### src/rtl/csr_irq_ctrl.sv
// Machine-mode CSR file and interrupt controller: level/edge interrupt lines,
// fixed-priority trap entry, mret stacking, direct/vectored mtvec and a 64-bit mcycle.
module csr_irq_ctrl #(
    parameter int                   BUS_WIDTH     = 32,
    parameter int                   NUM_IRQ       = 4,
    parameter int                   IRQ_BASE_CODE = 16,
    parameter logic [NUM_IRQ-1:0]   IRQ_EDGE      = '0,
    parameter logic [BUS_WIDTH-1:0] MTVEC_RESET   = '0
) (
    input  logic                 clk,
    input  logic                 rst,
    input  logic                 csr_rd_en,
    input  logic                 csr_wr_en,
    input  logic [1:0]           csr_op,
    input  logic [11:0]          csr_addr,
    input  logic [BUS_WIDTH-1:0] csr_wdata,
    output logic [BUS_WIDTH-1:0] csr_rdata,
    input  logic [NUM_IRQ-1:0]   irq_src,
    input  logic                 stage_valid,
    input  logic [BUS_WIDTH-1:0] inst_pc,
    input  logic                 is_mret,
    output logic                 redirect,
    output logic [BUS_WIDTH-1:0] redirect_pc
);
    localparam logic [11:0] A_MSTATUS = 12'h300;
    localparam logic [11:0] A_MIE     = 12'h304;
    localparam logic [11:0] A_MTVEC   = 12'h305;
    localparam logic [11:0] A_MEPC    = 12'h341;
    localparam logic [11:0] A_MCAUSE  = 12'h342;
    localparam logic [11:0] A_MIP     = 12'h344;
    localparam logic [11:0] A_MCYCLE  = 12'hB00;
    localparam logic [11:0] A_MCYCLEH = 12'hB80;

    typedef enum logic {ST_IDLE, ST_FLUSH} state_t;
    state_t r_state, w_state_nxt;

    logic                 r_mie, r_mpie;
    logic [NUM_IRQ-1:0]   r_irq_en, r_mip, r_irq_prev;
    logic [BUS_WIDTH-3:0] r_mtvec_base;
    logic                 r_mtvec_vec;
    logic [BUS_WIDTH-1:0] r_mepc;
    logic                 r_mcause_int;
    logic [4:0]           r_mcause_code;
    logic [BUS_WIDTH-1:0] r_cyc_lo, r_cyc_hi;

    logic [NUM_IRQ-1:0]     w_pend;
    logic [4:0]             w_idx, w_cause;
    logic                   w_idle, w_trap, w_mret, w_wr;
    logic [BUS_WIDTH-1:0]   w_old, w_new, w_base;
    logic [2*BUS_WIDTH-1:0] w_cyc_inc;

    assign w_pend    = r_mip & r_irq_en;
    assign w_idle    = (r_state == ST_IDLE);
    assign w_mret    = w_idle && stage_valid && is_mret;
    assign w_trap    = w_idle && (|w_pend) && r_mie && stage_valid && !is_mret;
    assign w_cause   = 5'(IRQ_BASE_CODE) + w_idx;
    assign w_base    = {r_mtvec_base, 2'b00};
    assign w_wr      = csr_wr_en && (csr_op != 2'b00) && !w_trap;
    assign w_cyc_inc = {r_cyc_hi, r_cyc_lo} + (2*BUS_WIDTH)'(1);
    assign csr_rdata = csr_rd_en ? w_old : '0;

    // Lowest-numbered pending line has the highest priority.
    always_comb begin
        w_idx = '0;
        for (int i = NUM_IRQ - 1; i >= 0; i--) begin
            if (w_pend[i]) w_idx = 5'(i);
        end
    end

    always_comb begin
        w_old = '0;
        case (csr_addr)
            A_MSTATUS: begin
                w_old[3]     = r_mie;
                w_old[7]     = r_mpie;
                w_old[12:11] = 2'b11;
            end
            A_MIE:     for (int i = 0; i < NUM_IRQ; i++) w_old[IRQ_BASE_CODE+i] = r_irq_en[i];
            A_MIP:     for (int i = 0; i < NUM_IRQ; i++) w_old[IRQ_BASE_CODE+i] = r_mip[i];
            A_MTVEC:   w_old = {r_mtvec_base, 1'b0, r_mtvec_vec};
            A_MEPC:    w_old = r_mepc;
            A_MCAUSE:  w_old = {r_mcause_int, {(BUS_WIDTH-6){1'b0}}, r_mcause_code};
            A_MCYCLE:  w_old = r_cyc_lo;
            A_MCYCLEH: w_old = r_cyc_hi;
            default:   w_old = '0;
        endcase
    end

    always_comb begin
        case (csr_op)
            2'b01:   w_new = csr_wdata;
            2'b10:   w_new = w_old | csr_wdata;
            2'b11:   w_new = w_old & ~csr_wdata;
            default: w_new = w_old;
        endcase
    end

    always_comb begin
        w_state_nxt = r_state;
        redirect    = 1'b0;
        redirect_pc = w_base;
        case (r_state)
            ST_IDLE: begin
                if (w_mret) begin
                    redirect    = 1'b1;
                    redirect_pc = r_mepc;
                end else if (w_trap) begin
                    redirect    = 1'b1;
                    redirect_pc = r_mtvec_vec ? w_base + BUS_WIDTH'({w_cause, 2'b00}) : w_base;
                end
                if (redirect) w_state_nxt = ST_FLUSH;
            end
            ST_FLUSH: w_state_nxt = ST_IDLE;
            default:  w_state_nxt = ST_IDLE;
        endcase
    end

    always_ff @(posedge clk) begin
        if (rst) r_state <= ST_IDLE;
        else     r_state <= w_state_nxt;
    end

    always_ff @(posedge clk) begin
        if (rst) begin
            r_mie         <= 1'b0;
            r_mpie        <= 1'b0;
            r_irq_en      <= '0;
            r_mip         <= '0;
            r_irq_prev    <= '0;
            r_mtvec_base  <= MTVEC_RESET[BUS_WIDTH-1:2];
            r_mtvec_vec   <= (MTVEC_RESET[1:0] == 2'b01);
            r_mepc        <= '0;
            r_mcause_int  <= 1'b0;
            r_mcause_code <= '0;
            r_cyc_lo      <= '0;
            r_cyc_hi      <= '0;
        end else begin
            r_irq_prev <= irq_src;
            // Edge lines: a new rising edge beats the clear from the trap that consumes it.
            for (int i = 0; i < NUM_IRQ; i++) begin
                if (!IRQ_EDGE[i])                       r_mip[i] <= irq_src[i];
                else if (irq_src[i] && !r_irq_prev[i])  r_mip[i] <= 1'b1;
                else if (w_trap && (w_idx == 5'(i)))    r_mip[i] <= 1'b0;
            end

            if (w_trap) begin
                r_mpie        <= r_mie;
                r_mie         <= 1'b0;
                r_mepc        <= inst_pc;
                r_mcause_int  <= 1'b1;
                r_mcause_code <= w_cause;
            end else if (w_mret) begin
                r_mie  <= r_mpie;
                r_mpie <= 1'b1;
            end else if (w_wr && csr_addr == A_MSTATUS) begin
                r_mie  <= w_new[3];
                r_mpie <= w_new[7];
            end

            if (w_wr && csr_addr == A_MIE)
                for (int i = 0; i < NUM_IRQ; i++) r_irq_en[i] <= w_new[IRQ_BASE_CODE+i];
            if (w_wr && csr_addr == A_MTVEC) begin
                r_mtvec_base <= w_new[BUS_WIDTH-1:2];
                r_mtvec_vec  <= (w_new[1:0] == 2'b01);
            end
            if (w_wr && csr_addr == A_MEPC)
                r_mepc <= {w_new[BUS_WIDTH-1:2], 2'b00};
            if (w_wr && csr_addr == A_MCAUSE) begin
                r_mcause_int  <= w_new[BUS_WIDTH-1];
                r_mcause_code <= w_new[4:0];
            end

            if (w_wr && csr_addr == A_MCYCLE)       r_cyc_lo <= w_new;
            else if (w_wr && csr_addr == A_MCYCLEH) r_cyc_hi <= w_new;
            else                                    {r_cyc_hi, r_cyc_lo} <= w_cyc_inc;
        end
    end
endmodule

### config.mk
export PLATFORM = ihp-sg13g2
export DESIGN_NAME = csr_irq_ctrl
export DESIGN_NICKNAME = d
export VERILOG_FILES = /design/src/rtl/csr_irq_ctrl.sv
export SDC_FILE = /design/constraint.sdc
export NUM_CORES = 1
export LEC_CHECK = 0
export BUFFER_PORTS_ARGS = -buffer_cell sg13g2_buf_2
export CORE_MARGIN = 20
export CORE_UTILIZATION = 51
export DETAILED_ROUTE_END_ITERATION = 8
export PLACE_DENSITY = 0.71
export SYNTH_ARGS = -nofsm -noshare
export SYNTH_HDL_FRONTEND = slang
export SYNTH_SLANG_ARGS = --single-unit
### constraint.sdc
create_clock -name clk -period 1.8 [get_ports clk]
set_input_delay 0.09 -clock clk [delete_from_list [all_inputs] [get_ports clk]]
set_output_delay 0.09 -clock clk [all_outputs]
set_load 0.02 [all_outputs]
==> out/results.tsv, run 1 <==
stage	metric	value	unit
outcome	status	complete, but fails checks	
outcome	violations	fanout limit, setup timing	
hold_path	min_path_cells	4	
worst_setup_path	r2r_end	r_mepc[13]$_SDFFE_PP0P_	
floorplan	die_area	64200	µm²
hold_path	min_to	r_mepc[21]$_SDFFE_PP0P_	
floorplan	die_w	253	µm
timing	tightest_slew	505	ps
worst_setup_path	critPathKind	reg2out	
floorplan	taps	0	
pwr	power_frac_comb	7.4	%
worst_setup_path	endpoint_kind	output pin	
clocking	clock_path_buffers	3	
timing	fin_worst_skew	12.3	ps
final_layout	antenna_cells	0	
floorplan	die_y	253	µm
timing	grt_setup_unrepaired	yes	
timing	finalHoldViolCount	0	
worst_setup_path	required	1710	ps
clocking	cts_root_buffer	buf_8	
global_routing	grt_pass1_vias	13990	
worst_setup_path	ff2ff_path_depth	10	
pwr	power_frac_clock	43.9	%
synth	synth_most_common_cell	nand2_1	
final_layout	multi_input_area	13100	µm²
floorplan	io_pins	153	
timing	maxSlewHeadroom	79.9	%
worst_setup_path	crit_arrival	1950	ps
job	cap_violations	0	
hold_path	worstHoldPathType	in2reg	
synth	synthTopCellsByArea	dfrbpq_1 (30%), a21oi_1 (5.6%), nand3_1 (5.4%)	
placed_design	gp_congestion	0.587	
global_routing	grt_use_total	14.8	%
clocking	cts_sinks	144	
placed_design	dpl.hpwl	59.6	mm
pwr	finalPower	8.94	mW
detailed_routing	avgRoutedWirePerCell	33.2	µm
synth	synth_flop_cell	dfrbpq_1	
final_layout	fill_cells	2332	
pwr	seqPwrFrac	48.7	%
timing	final_max_slew_viol_count	0	
clocking	htree_levels	5	
global_routing	grt_pass1_wl	108	mm
synth	synth_warnings	1	
floorplan	rows	55	
placed_design	port_buffers	152	
detailed_routing	via_count	15170	
worst_setup_path	critPathMaxFanout	8	
synth	ys_ff_latch	144	
detailed_routing	dr.first_iter.drc_count	1491	
final_layout	drive_above_1_share	18.1	%
worst_setup_path	r2r-start	r_irq_en[1]$_SDFFE_PP0P_	
clocking	cts_buffers	49	
timing	setup_slack	-240	ps
timing	fin_crit	2040	ps
clocking	clk_latency	380	ps
global_routing	grt_max_degree	17	
pwr	power_leakage	1150	nW
synth	netlist_area	23200	µm²
timing	fmax	0.490	GHz
clocking	cts_tree	built	
synth	synth_top_area_share	30.4	%
worst_setup_path	crit_path_start_kind	register	
clocking	clk_pin_slew	30	ps
pwr	p_per_area	313	nW/µm²
final_layout	regArea	7070	µm²
synth	synth_area_per_cell	13.3	µm²
placed_design	placed_area	25500	µm²
global_routing	antenna_found_initial	0	
synth	ys_seq_area_share	30.4	%
timing	finalCritPeriodShare	113	%
floorplan	core_area	44300	µm²
worst_setup_path	r2r_slack	20	ps
pwr	peakVddDrop	14.5	mV
synth	synth_top_area_cell	dfrbpq_1	
pwr	power_switching_share	18.7	%
final_layout	syn2layout_area_growth	22.9	%
synth	synthCells	1749	
detailed_routing	drc	0	
hold_path	holdCritStartpoint	inst_pc[21]	
global_routing	overflow	0	
detailed_routing	routed_wl	74.3	mm
final_layout	layout.nets	2311	
synth	yosys-top-cells-count	nand2_1 (158), dfrbpq_1 (144), a21oi_1 (143)	
synth	synth_cell_types	39	
pwr	p_int	7.27	mW
timing	setup_viol	28	
final_layout	fin_area	28500	µm²
floorplan	initial_core_util	52.4	%
detailed_routing	dr.pass1.iters	6	
timing	drv_fanout	1	
detailed_routing	antenna_left	0	
pwr	p_sw	1.68	mW
detailed_routing	vias_per_cell	6.78	
final cells by class:
type / instances / share of cell area, %
timing repair buffer: 555 / 18.9
inverter: 68 / 1.30
clock buffer: 49 / 5.27
sequential: 144 / 24.8
clock inverter: 16 / 0.305
tie: 144 / 3.66
multi-input combinational: 1261 / 45.8
power groups by stage:
| stage | sequential, mW | combinational [mW] | clock (mW) |
|---|---|---|---|
| 6_report | 4.36 | 0.663 | 3.92 |
| 3_5_place_dp | 4.39 | 0.578 | 0 |
| 3_3_place_gp | 4.39 | 0.568 | 0 |
| 5_1_grt | 4.36 | 0.703 | 4.08 |
| 2_1_floorplan | 4.39 | 0.356 | 0 |
| 4_1_cts | 4.36 | 0.628 | 3.92 |
worst max-delay path, cell delays in order, from the launching register on:
cell and delay, ps:
dfrbpq_2 200, a22oi_1 160, buf_1 130, nand2b_1 110, a21oi_2 130, a21oi_2 100
buf_8 110, buf_16 90, buf_8 70, nor3_2 110, xnor2_1 90, o21ai_1 130
buf_2 140
routing by layer:
metal	global-route usage [%]	routed length, µm
Metal4	1.48	8120
Metal2	36.2	33400
Metal3	23.0	32300
Metal5	0.0639	424
flip-flops by register name, indices dropped and copies added, names as in the netlist:
register,flops
r_cyc_hi,32
r_cyc_lo,32
r_irq_en,4
r_mcause_code,5
r_mcause_int,1
r_mepc,32
r_mie,1
r_mip,4
r_mpie,1
r_mtvec_base,30
r_mtvec_vec,1
r_state,1
cells by family (layout without fill, tap and decap cells):
group / Yosys count / count (layout) / share of synthesized area, %
other: 1 / 144 / 0.0313
and+or+nand+nor: 761 / 761 / 30.8
xor gates and xnor gates: 48 / 48 / 3.00
muxes: 51 / 51 / 3.99
DFF: 144 / 144 / 30.4
buffers and inverters: 343 / 688 / 14.5
AOI/OAI and AO/OA: 401 / 401 / 17.3
worst max path at each step:
stage,cells past startpoint,from,end,slack (ps)
6_report,12,r_irq_en[1]$_SDFFE_PP0P_,redirect_pc[24],-240
5_1_grt,13,r_irq_en[1]$_SDFFE_PP0P_,redirect_pc[24],-370
4_1_cts,10,r_irq_en[1]$_SDFFE_PP0P_,redirect_pc[31],-210
3_5_place_dp,11,csr_addr[7],r_mepc[14]$_SDFFE_PP0P_,-110
3_3_place_gp,11,csr_addr[7],r_mepc[14]$_SDFFE_PP0P_,-90
2_1_floorplan,12,r_cyc_lo[3]$_SDFFE_PP0P_,r_cyc_hi[9]$_SDFFE_PP0N_,230
stage by stage:
stage | TNS [ps] | std cells | hold WS (ps) | utilization [%] | setup slack (ps)
final | -4430 | 2237 | 30.2 | 64.4 | -240
after global routing | -8940 | 2237 | 0.432 | 64.4 | -373
after CTS | -2650 | 2226 | 4.28 | 63.8 | -208
after detailed placement | -808 | 2104 | 251 | 57.4 | -114
after global placement | -415 | 2104 | 243 | 57.4 | -85.1
after floorplan | 0 | 1892 | 180 | - | 229
cell usage in the layout, fill, tap and decap left out, types with 18 or more instances in the layout:
master         Yosys  routed
buf_1            117     266
buf_2             92     209
nand2_1          158     154
tiehi              1     144
a21oi_1          143     140
nand3_1          137     137
dfrbpq_1         144     136
o21ai_1          131     131
inv_1             68      84
and2_1            84      83
a22oi_1           77      77
nor3_1            78      60
buf_8             29      60
nor2_1            63      57
mux2_1            51      51
nand4_1           45      45
xnor2_1           43      43
nand2b_1          34      34
nor3_2            14      32
dlygate4sd3_1      0      32
a221oi_1          30      30
nor4_1            33      23
and3_1            22      22
nor2b_1           20      19
nor4_2             9      19
buf_16             3      19
buf_4             34      18
timing repair:
item                       in CTS  in global routing
setup endpoints to repair      38                167
setup buffers                  27                 24
pin swaps                      38                 41
resized for setup              78                 37
hold endpoints to repair       26                  2
hold buffers                   30                  2
(Power assumes the default switching activity.)
==> inputs of run 2 (changes only) <==
ABC_AREA = 1   (was default)
CELL_PAD_IN_SITES_DETAIL_PLACEMENT = 1   (was default)
CELL_PAD_IN_SITES_GLOBAL_PLACEMENT = 1   (was default)
CORE_UTILIZATION = 45   (was 51)
PLACE_DENSITY = 0.83   (was 0.71)
==> run 2 against run 1 <==
The run still ends with fanout limit, setup timing unresolved. Synthesized cell count decreased by 16%. Combinational power grew 15%. Clock-buffer cell count is the same. Routed wire length up 58%. Maximum frequency down 40%. Clock skew grew 12 ps. Critical endpoint is now redirect_pc[30].
==> out/results.tsv, run 2 <==
stage	metric	value	unit	change
outcome	status	complete, but fails checks		
outcome	violations	fanout limit, setup timing		
timing	setup_viol	157		+460%
final_layout	syn2layout_area_growth	57.5	%	
synth	ys_ff_latch	144		unchanged
final_layout	final_common_cell	buf_1		
clocking	htree_levels	5		unchanged
hold_path	holdCritStartpoint	inst_pc[23]		
pwr	p_per_area	322	nW/µm²	+2.7%
clocking	cts_tree	built		
detailed_routing	dr.pass1.iters	6		unchanged
detailed_routing	antenna_left	0		unchanged
synth	synth_flop_cell	dfrbpq_1		
timing	fin_crit	3400	ps	+1360 ps
detailed_routing	dr.first_iter.drc_count	3050		+100%
timing	setup_slack	-1600	ps	-1360 ps
clocking	clock_path_buffers	3		unchanged
timing	final_max_slew_viol_count	0		unchanged
timing	finalCritPeriodShare	189	%	+76 points
final_layout	fin_area	29200	µm²	+2.1%
timing	finalHoldViolCount	0		unchanged
synth	synth_top_area_cell	dfrbpq_1		
global_routing	grt_pass1_wl	143	mm	+32%
floorplan	rows	52		-5.5%
timing	hold_ws	56.0	ps	+25.8 ps
worst_setup_path	critPathMaxFanout	3		-5
detailed_routing	drc	0		unchanged
synth	synth_warnings	1		unchanged
pwr	peakVddDrop	8.33	mV	-43%
global_routing	overflow	0		unchanged
synth	synth_cell_types	32		-18%
synth	synth_top_area_share	38.1	%	+7.7 points
floorplan	initial_core_util	46.5	%	-5.9 points
final_layout	layout.nets	2382		+3.1%
detailed_routing	routed_wl	117	mm	+58%
detailed_routing	vias_per_cell	7.80		+15%
final_layout	drive_above_1_share	26.9	%	+8.8 points
synth	synth_most_common_cell	a21oi_1		
floorplan	die_w	243	µm	-4.2%
placed_design	port_buffers	152		unchanged
floorplan	die_y	243	µm	-4.2%
global_routing	antenna_found_initial	0		unchanged
clocking	cts_buffers	49		unchanged
job	cap_violations	0		unchanged
global_routing	grt_use_total	22.2	%	+7.4 points
placed_design	dpl.hpwl	55.1	mm	-7.5%
clocking	cts_sinks	144		unchanged
final_layout	fill_cells	2843		+22%
floorplan	taps	0		unchanged
synth	ys_seq_area_share	38.1	%	+7.7 points
global_routing	grt_max_degree	17		unchanged
synth	netlist_area	18500	µm²	-20%
floorplan	die_area	59000	µm²	-8.1%
floorplan	core_area	39800	µm²	-10%
worst_setup_path	crit_arrival	3310	ps	+1360 ps
floorplan	io_pins	153		unchanged
global_routing	grt_pass1_vias	16149		+15%
timing	maxSlewHeadroom	80.3	%	+0.45 points
placed_design	gp_congestion	0.530		-9.7%
pwr	power_leakage	565	nW	-51%
placed_design	placed_area	24300	µm²	-4.6%
timing	finalSetupTns	-86820	ps	-82390 ps
worst_setup_path	r2r_slack	-1400	ps	-1420 ps
final_layout	reg.largest.list	r_cyc_hi x32, r_cyc_lo x32, r_mepc x32		
clocking	clk_pin_slew	30	ps	about the same
worst_setup_path	r2r_end	r_cyc_hi[26]$_SDFFE_PP0N_		
worst_setup_path	crit_path_start_kind	register		
clocking	clk_latency	400	ps	+20 ps
detailed_routing	via_count	18000		+19%
worst_setup_path	required	1710	ps	about the same
worst_setup_path	endpoint_kind	output pin		
worst_setup_path	ff2ff_path_depth	22		+12
pwr	finalPower	9.38	mW	+4.9%
synth	synthTopCellsByArea	dfrbpq_1 (38%), a21oi_1 (12%), o21ai_1 (7.1%)		
worst_setup_path	critPathKind	reg2out		
clocking	cts_root_buffer	buf_8		
hold_path	worstHoldPathType	in2reg		
synth	synthCells	1466		-16%
detailed_routing	avgRoutedWirePerCell	50.8	µm	+53%
worst_setup_path	setup.worst_path.start	r_mip[2]$_SDFF_PP0_		
worst_setup_path	critPathCapture	redirect_pc[30]		
worst_setup_path	r2r-start	r_cyc_lo[2]$_SDFFE_PP0P_		
synth	synth_area_per_cell	12.6	µm²	-4.9%
timing	fin_worst_skew	24.2	ps	+11.9 ps
timing	tightest_slew	494	ps	-11.2 ps
final_layout	antenna_cells	0		unchanged
timing	drv_fanout	1		unchanged
final_layout	final_cell_mix	buf_1 (357), buf_2 (228), a21oi_1 (189)		
timing	grt_setup_unrepaired	yes		
timing	fmax	0.294	GHz	-40%
synth	yosys-top-cells-count	a21oi_1 (255), inv_1 (183), nand2_1 (179)		
run 2: cell types whose count changed after synthesis, moves of 31 or more:
cell,change
and2_1,-76
nor2_1,+52
nand3_1,-98
nand4_1,-31
a21oi_1,+112
mux2_1,-51
nor3_1,-43
buf_2,-90
inv_1,+115
run 2: report_power, final:
group          internal [mW]  switching [mW]  total [mW]
combinational          0.252           0.511       0.763
sequential              4.34         0.00774        4.35
clock                   2.67            1.59        4.26
total                   7.27            2.11        9.38
run 2: worst max-delay path, stage by stage (launching register included):
cell and delay [ps]:
dfrbpq_2 200, nand2_2 70, inv_2 40, o21ai_1 110, and2_2 160, inv_4 30
nor2_2 70, a21oi_2 80, nand3b_1 150, a21o_1 160, nor2_2 110, inv_2 80
nor2_2 170, nand2_2 100, nor2_2 80, inv_2 50, nor2_2 90, nand2_2 80
nor2_2 100, inv_2 40, nor4_2 190, buf_2 150, a21oi_2 80, nand3b_1 190
o21ai_1 150, buf_2 170
run 2: layout make-up:
type | instances | area [µm²] | share of cell area [%]
Tie cell | 144 | 1050 | 3.59
Inverter | 186 | 1120 | 3.84
Clock inverter | 16 | 87.1 | 0.299
Clock buffer | 49 | 1500 | 5.16
Multi-Input combinational cell | 1035 | 10500 | 35.9
Sequential cell | 144 | 7070 | 24.2
Timing Repair Buffer | 734 | 7850 | 26.9
run 2: worst min path at each step:
stage / endpoint / slack, ps / cells after the start
floorplan: r_mip[0]$_SDFF_PP0_ / 180 / 1
global placement: r_mcause_code[2]$_SDFFE_PP0P_ / 290 / 2
detailed placement: r_mip[2]$_SDFF_PP0_ / 290 / 2
CTS: r_mepc[23]$_SDFFE_PP0P_ / 0.3 / 3
global route: r_mepc[23]$_SDFFE_PP0P_ / 20 / 3
finish: r_mepc[23]$_SDFFE_PP0P_ / 60 / 3
run 2: metal layers:
metal	track usage (%)	wire length (µm)
Metal3	30.4	44700
Metal5	0	2970
Metal4	6.29	24700
Metal2	55.5	44900
run 2: timing repair:
item                                   CTS  global route
endpoints found under the hold margin   34             0
setup buffers                          176            81
pin swaps                               75           156
setup endpoints to repair              126           202
resized for setup                      122           249
hold buffers                            34             0
run 2: through the flow:
stage	cells	util, %	worst slack (ps)
CTS	2331	70.4	-1150
floorplan	1609	-	-878
global route	2308	73.2	-1700
finish	2308	73.2	-1600
detailed placement	2096	61.0	-708
global placement	2096	61.0	-578
run 2: kinds of logic (layout without fill, tap and decap cells):
group,count (synthesis),count (layout),share of synthesized area [%]
AND/OR/NAND/NOR,465,465,20.8
buffers and inverters,286,985,9.76
XOR/XNOR,48,48,3.76
flip-flops,144,144,38.1
AO/OA/AOI/OAI,522,522,27.5
other,1,144,0.0392
==> inputs of run 3 (changes only) <==
==> constraint.sdc (replaced) <==
create_clock -name clk -period 1.8 [get_ports clk]
set_input_delay 0.18 -clock clk [delete_from_list [all_inputs] [get_ports clk]]
set_output_delay 0.18 -clock clk [all_outputs]
set_load 0.02 [all_outputs]
==> run 3 against run 2 <==
The flow now stops in global routing. Area after synthesis unchanged. Synthesized cell count unchanged.
==> out/results.tsv, run 3 <==
stage	metric	value	unit	change
outcome	status	stopped before the end		
outcome	stop_stage	global routing		
outcome	firstError	[ERROR DPL-0033] detailed placement checks failed during check placement.		
placed_design	placed_cells	2111		+0.72%
floorplan	rows	52		unchanged
timing	worst_path_end_type	output port		
global_routing	grt_max_degree	17		
synth	synth_warnings	1		unchanged
clocking	cts_root_buffer	buf_8		
floorplan	io_pins	153		unchanged
floorplan	die_w	243	µm	unchanged
synth	synthCells	1466		unchanged
synth	synth_most_common_cell	a21oi_1		
global_routing	antenna_found_initial	0		
timing	grt_worst_setup_endpoint	redirect_pc[23]		
synth	ys_ff_latch	144		unchanged
synth	synth_area_per_cell	12.6	µm²	unchanged
synth	netlist_area	18500	µm²	unchanged
clocking	htree_levels	5		unchanged
clocking	cts_sinks	144		unchanged
synth	synthTopCellsByArea	dfrbpq_1 (38%), a21oi_1 (12%), o21ai_1 (7.1%)		
synth	synth_flop_cell	dfrbpq_1		
synth	ys_seq_area_share	38.1	%	unchanged
floorplan	initial_core_util	46.5	%	unchanged
clocking	cts_buffers	49		unchanged
synth	synth_cell_types	32		unchanged
clocking	clock_path_buffers	3		unchanged
placed_design	dpl.hpwl	56.0	mm	+1.6%
placed_design	port_buffers	152		unchanged
synth	synth_top_area_cell	dfrbpq_1		
floorplan	die_y	243	µm	unchanged
synth	synth_top_area_share	38.1	%	unchanged
placed_design	placed_area	24400	µm²	+0.32%
synth	yosys-top-cells-count	a21oi_1 (255), inv_1 (183), nand2_1 (179)		
placed_design	gp_congestion	0.531		+0.21%
==> run 3: cell counts after synthesis <==
No cell type changed its count.
==> run 3: timing repair <==
action                                  in CTS
cloned                                       0
hold buffers                                 7
gates resized for setup                    158
endpoints found under the hold margin        7
pin swaps                                   80
endpoints found under the setup margin     157
setup buffers                              173
==> run 3: stage by stage <==
stage / setup TNS [ps] / setup WS, ps
CTS: -58540 / -1180
floorplan: -25970 / -878
global placement: -33510 / -634
detailed placement: -48590 / -809
==> run 3: kinds of logic after synthesis <==
| kind of cell | synth area share (%) |
|---|---|
| flip-flops | 38.1 |
| AO/OA/AOI/OAI | 27.5 |
| buffers and inverters | 9.76 |
| AND/OR/NAND/NOR | 20.8 |
| other | 0.0392 |
| XOR/XNOR | 3.76 |
==> inputs of run 4 (changes only) <==
CELL_PAD_IN_SITES_DETAIL_PLACEMENT = default   (was 1)
CELL_PAD_IN_SITES_GLOBAL_PLACEMENT = default   (was 1)
CORE_UTILIZATION = 35   (was 45)
PLACE_DENSITY = default   (was 0.83)
PLACE_DENSITY_LB_ADDON = 0.15   (was default)
==> run 4 against run 3 <==
The flow now finishes, with violations (fanout limit, setup timing).
==> out/results.tsv, run 4 (synthesis results as in run 2) <==
stage	metric	value	unit	change
timing	fmax	0.321	GHz	
floorplan	io_pins	153		unchanged
global_routing	grt_use_total	11.9	%	
global_routing	overflow	0		
timing	drv_fanout	1		
global_routing	grt_max_degree	17		
timing	grt_setup_unrepaired	yes		
clocking	cts_sinks	144		unchanged
final_layout	reg.largest.list	r_cyc_hi x32, r_cyc_lo x32, r_mepc x32		
floorplan	initial_core_util	35.6	%	-11 points
worst_setup_path	cp_top_family	buffers and inverters		
placed_design	gp_congestion	0.543		+2.1%
clocking	clk_latency	380	ps	
clocking	htree_levels	5		unchanged
final_layout	fin_area	28500	µm²	
final_layout	antenna_cells	0		
worst_setup_path	path_buf_inv	14		
worst_setup_path	crit_arrival	2940	ps	
floorplan	core_area	52000	µm²	
timing	final_max_slew_viol_count	0		
timing	tightest_slew	356	ps	
worst_setup_path	crit_slowest_cell	dfrbpq_2		
clocking	cts_root_buffer	buf_8		
worst_setup_path	critPathKind	reg2out		
final_layout	final_cell_mix	buf_1 (444), a21oi_1 (216), buf_2 (204)		
global_routing	grt_pass1_wl	98.8	mm	
hold_path	worstHoldPathType	in2reg		
job	cap_violations	0		
final_layout	drive_above_1_share	23.0	%	
worst_setup_path	cpMostUsedCell	buf_1		
placed_design	port_buffers	152		unchanged
detailed_routing	routed_wl	67.0	mm	
worst_setup_path	critPathMaxFanout	3		
floorplan	die_w	270	µm	+11%
final_layout	fill_cells	3106		
worst_setup_path	crit_path_start_kind	register		
timing	finalHoldViolCount	0		
detailed_routing	antenna_left	0		
detailed_routing	drc	0		
placed_design	placed_cells	2138		+1.3%
timing	maxSlewHeadroom	85.8	%	
timing	fin_crit	3120	ps	
pwr	power_leakage	1630	nW	
worst_setup_path	r2r-start	r_cyc_lo[2]$_SDFFE_PP0P_		
final_layout	multi_input_area	10200	µm²	
timing	setup_slack	-1320	ps	
placed_design	placed_area	24700	µm²	+1.6%
timing	finalCritPeriodShare	173	%	
detailed_routing	vias_per_cell	5.78		
worst_setup_path	required	1620	ps	
worst_setup_path	setup.worst_path.start	r_mip[3]$_SDFF_PP0_		
clocking	cts_buffers	49		unchanged
hold_path	holdCritStartpoint	rst		
detailed_routing	via_count	13484		
pwr	peakVddDrop	8.06	mV	
clocking	clk_pin_slew	30	ps	
worst_setup_path	endpoint_kind	output pin		
placed_design	dpl.hpwl	52.1	mm	-7.0%
clocking	clock_path_buffers	3		unchanged
final_layout	regArea	7070	µm²	
floorplan	rows	60		+15%
final_layout	layout.nets	2407		
floorplan	die_y	270	µm	+11%
worst_setup_path	slowest_delay	190	ps	
timing	fin_worst_skew	7.62	ps	
final_layout	final_common_cell	buf_1		
clocking	cts_tree	built		
global_routing	antenna_found_initial	0		
outcome	violations	fanout limit, setup timing		
global_routing	grt_pass1_vias	13446		
detailed_routing	avgRoutedWirePerCell	28.7	µm	
detailed_routing	dr.pass1.iters	5		
detailed_routing	dr.first_iter.drc_count	1026		
final_layout	finalNonFillerCells	2333		
final_layout	syn2layout_area_growth	54.0	%	
outcome	status	complete, but fails checks		
floorplan	taps	0		
pwr	p_per_area	313	nW/µm²	
floorplan	die_area	72900	µm²	
timing	setup_viol	74		
==> run 4: final cells by class <==
class | instances | area share (%)
Sequential cell | 144 | 24.8
Tie cell | 144 | 3.67
Inverter | 186 | 3.78
Clock inverter | 16 | 0.305
Multi-Input combinational cell | 1035 | 35.9
Timing Repair Buffer | 759 | 26.3
Clock buffer | 49 | 5.27
==> run 4: through the flow <==
step                utilization (%)  hold slack [ps]  setup TNS [ps]  setup slack, ps  total power, mW
global placement               47.5              293          -52820             -722             4.92
CTS                            53.6             4.56          -45460            -1050             8.88
floorplan                         -              270          -25970             -878             4.61
finish                         54.8             26.2          -53190            -1320             8.92
global route                   54.8             8.26          -69490            -1530             9.13
detailed placement             47.5              306          -54660             -777             4.92
==> run 4: repair_timing <==
action | in CTS | in global routing
gates resized for setup | 101 | 136
endpoints found under the hold margin | 6 | 0
pin swaps | 54 | 80
endpoints found under the setup margin | 179 | 193
hold buffers | 6 | 0
setup buffers | 239 | 57
==> run 4: worst paths after layout <==
path | depth (start not counted) | to | slack, ps
min | 2 | r_mepc[3]$_SDFFE_PP0P_ | 30
max reg2reg | 23 | r_cyc_hi[21]$_SDFFE_PP0N_ | -800
min reg2reg | 2 | r_mcause_int$_SDFFE_PP0P_ | 320
max | 29 | redirect_pc[21] | -1320
==> run 4: routing by layer <==
metal	up-vias	wire [µm]	global-route usage [%]	part of all wire, %
Metal1	6707	-	-	-
Metal2	6178	32600	28.5	49
Metal3	595	30200	19.4	45
Metal4	4	4090	0.634	6.1
Metal5	-	8	0	0.012
==> run 4: report_power, final <==
part / switching [mW] / internal, mW
Combinational: 0.355 / 0.228
Sequential: 0.00438 / 4.35
Clock: 1.32 / 2.66
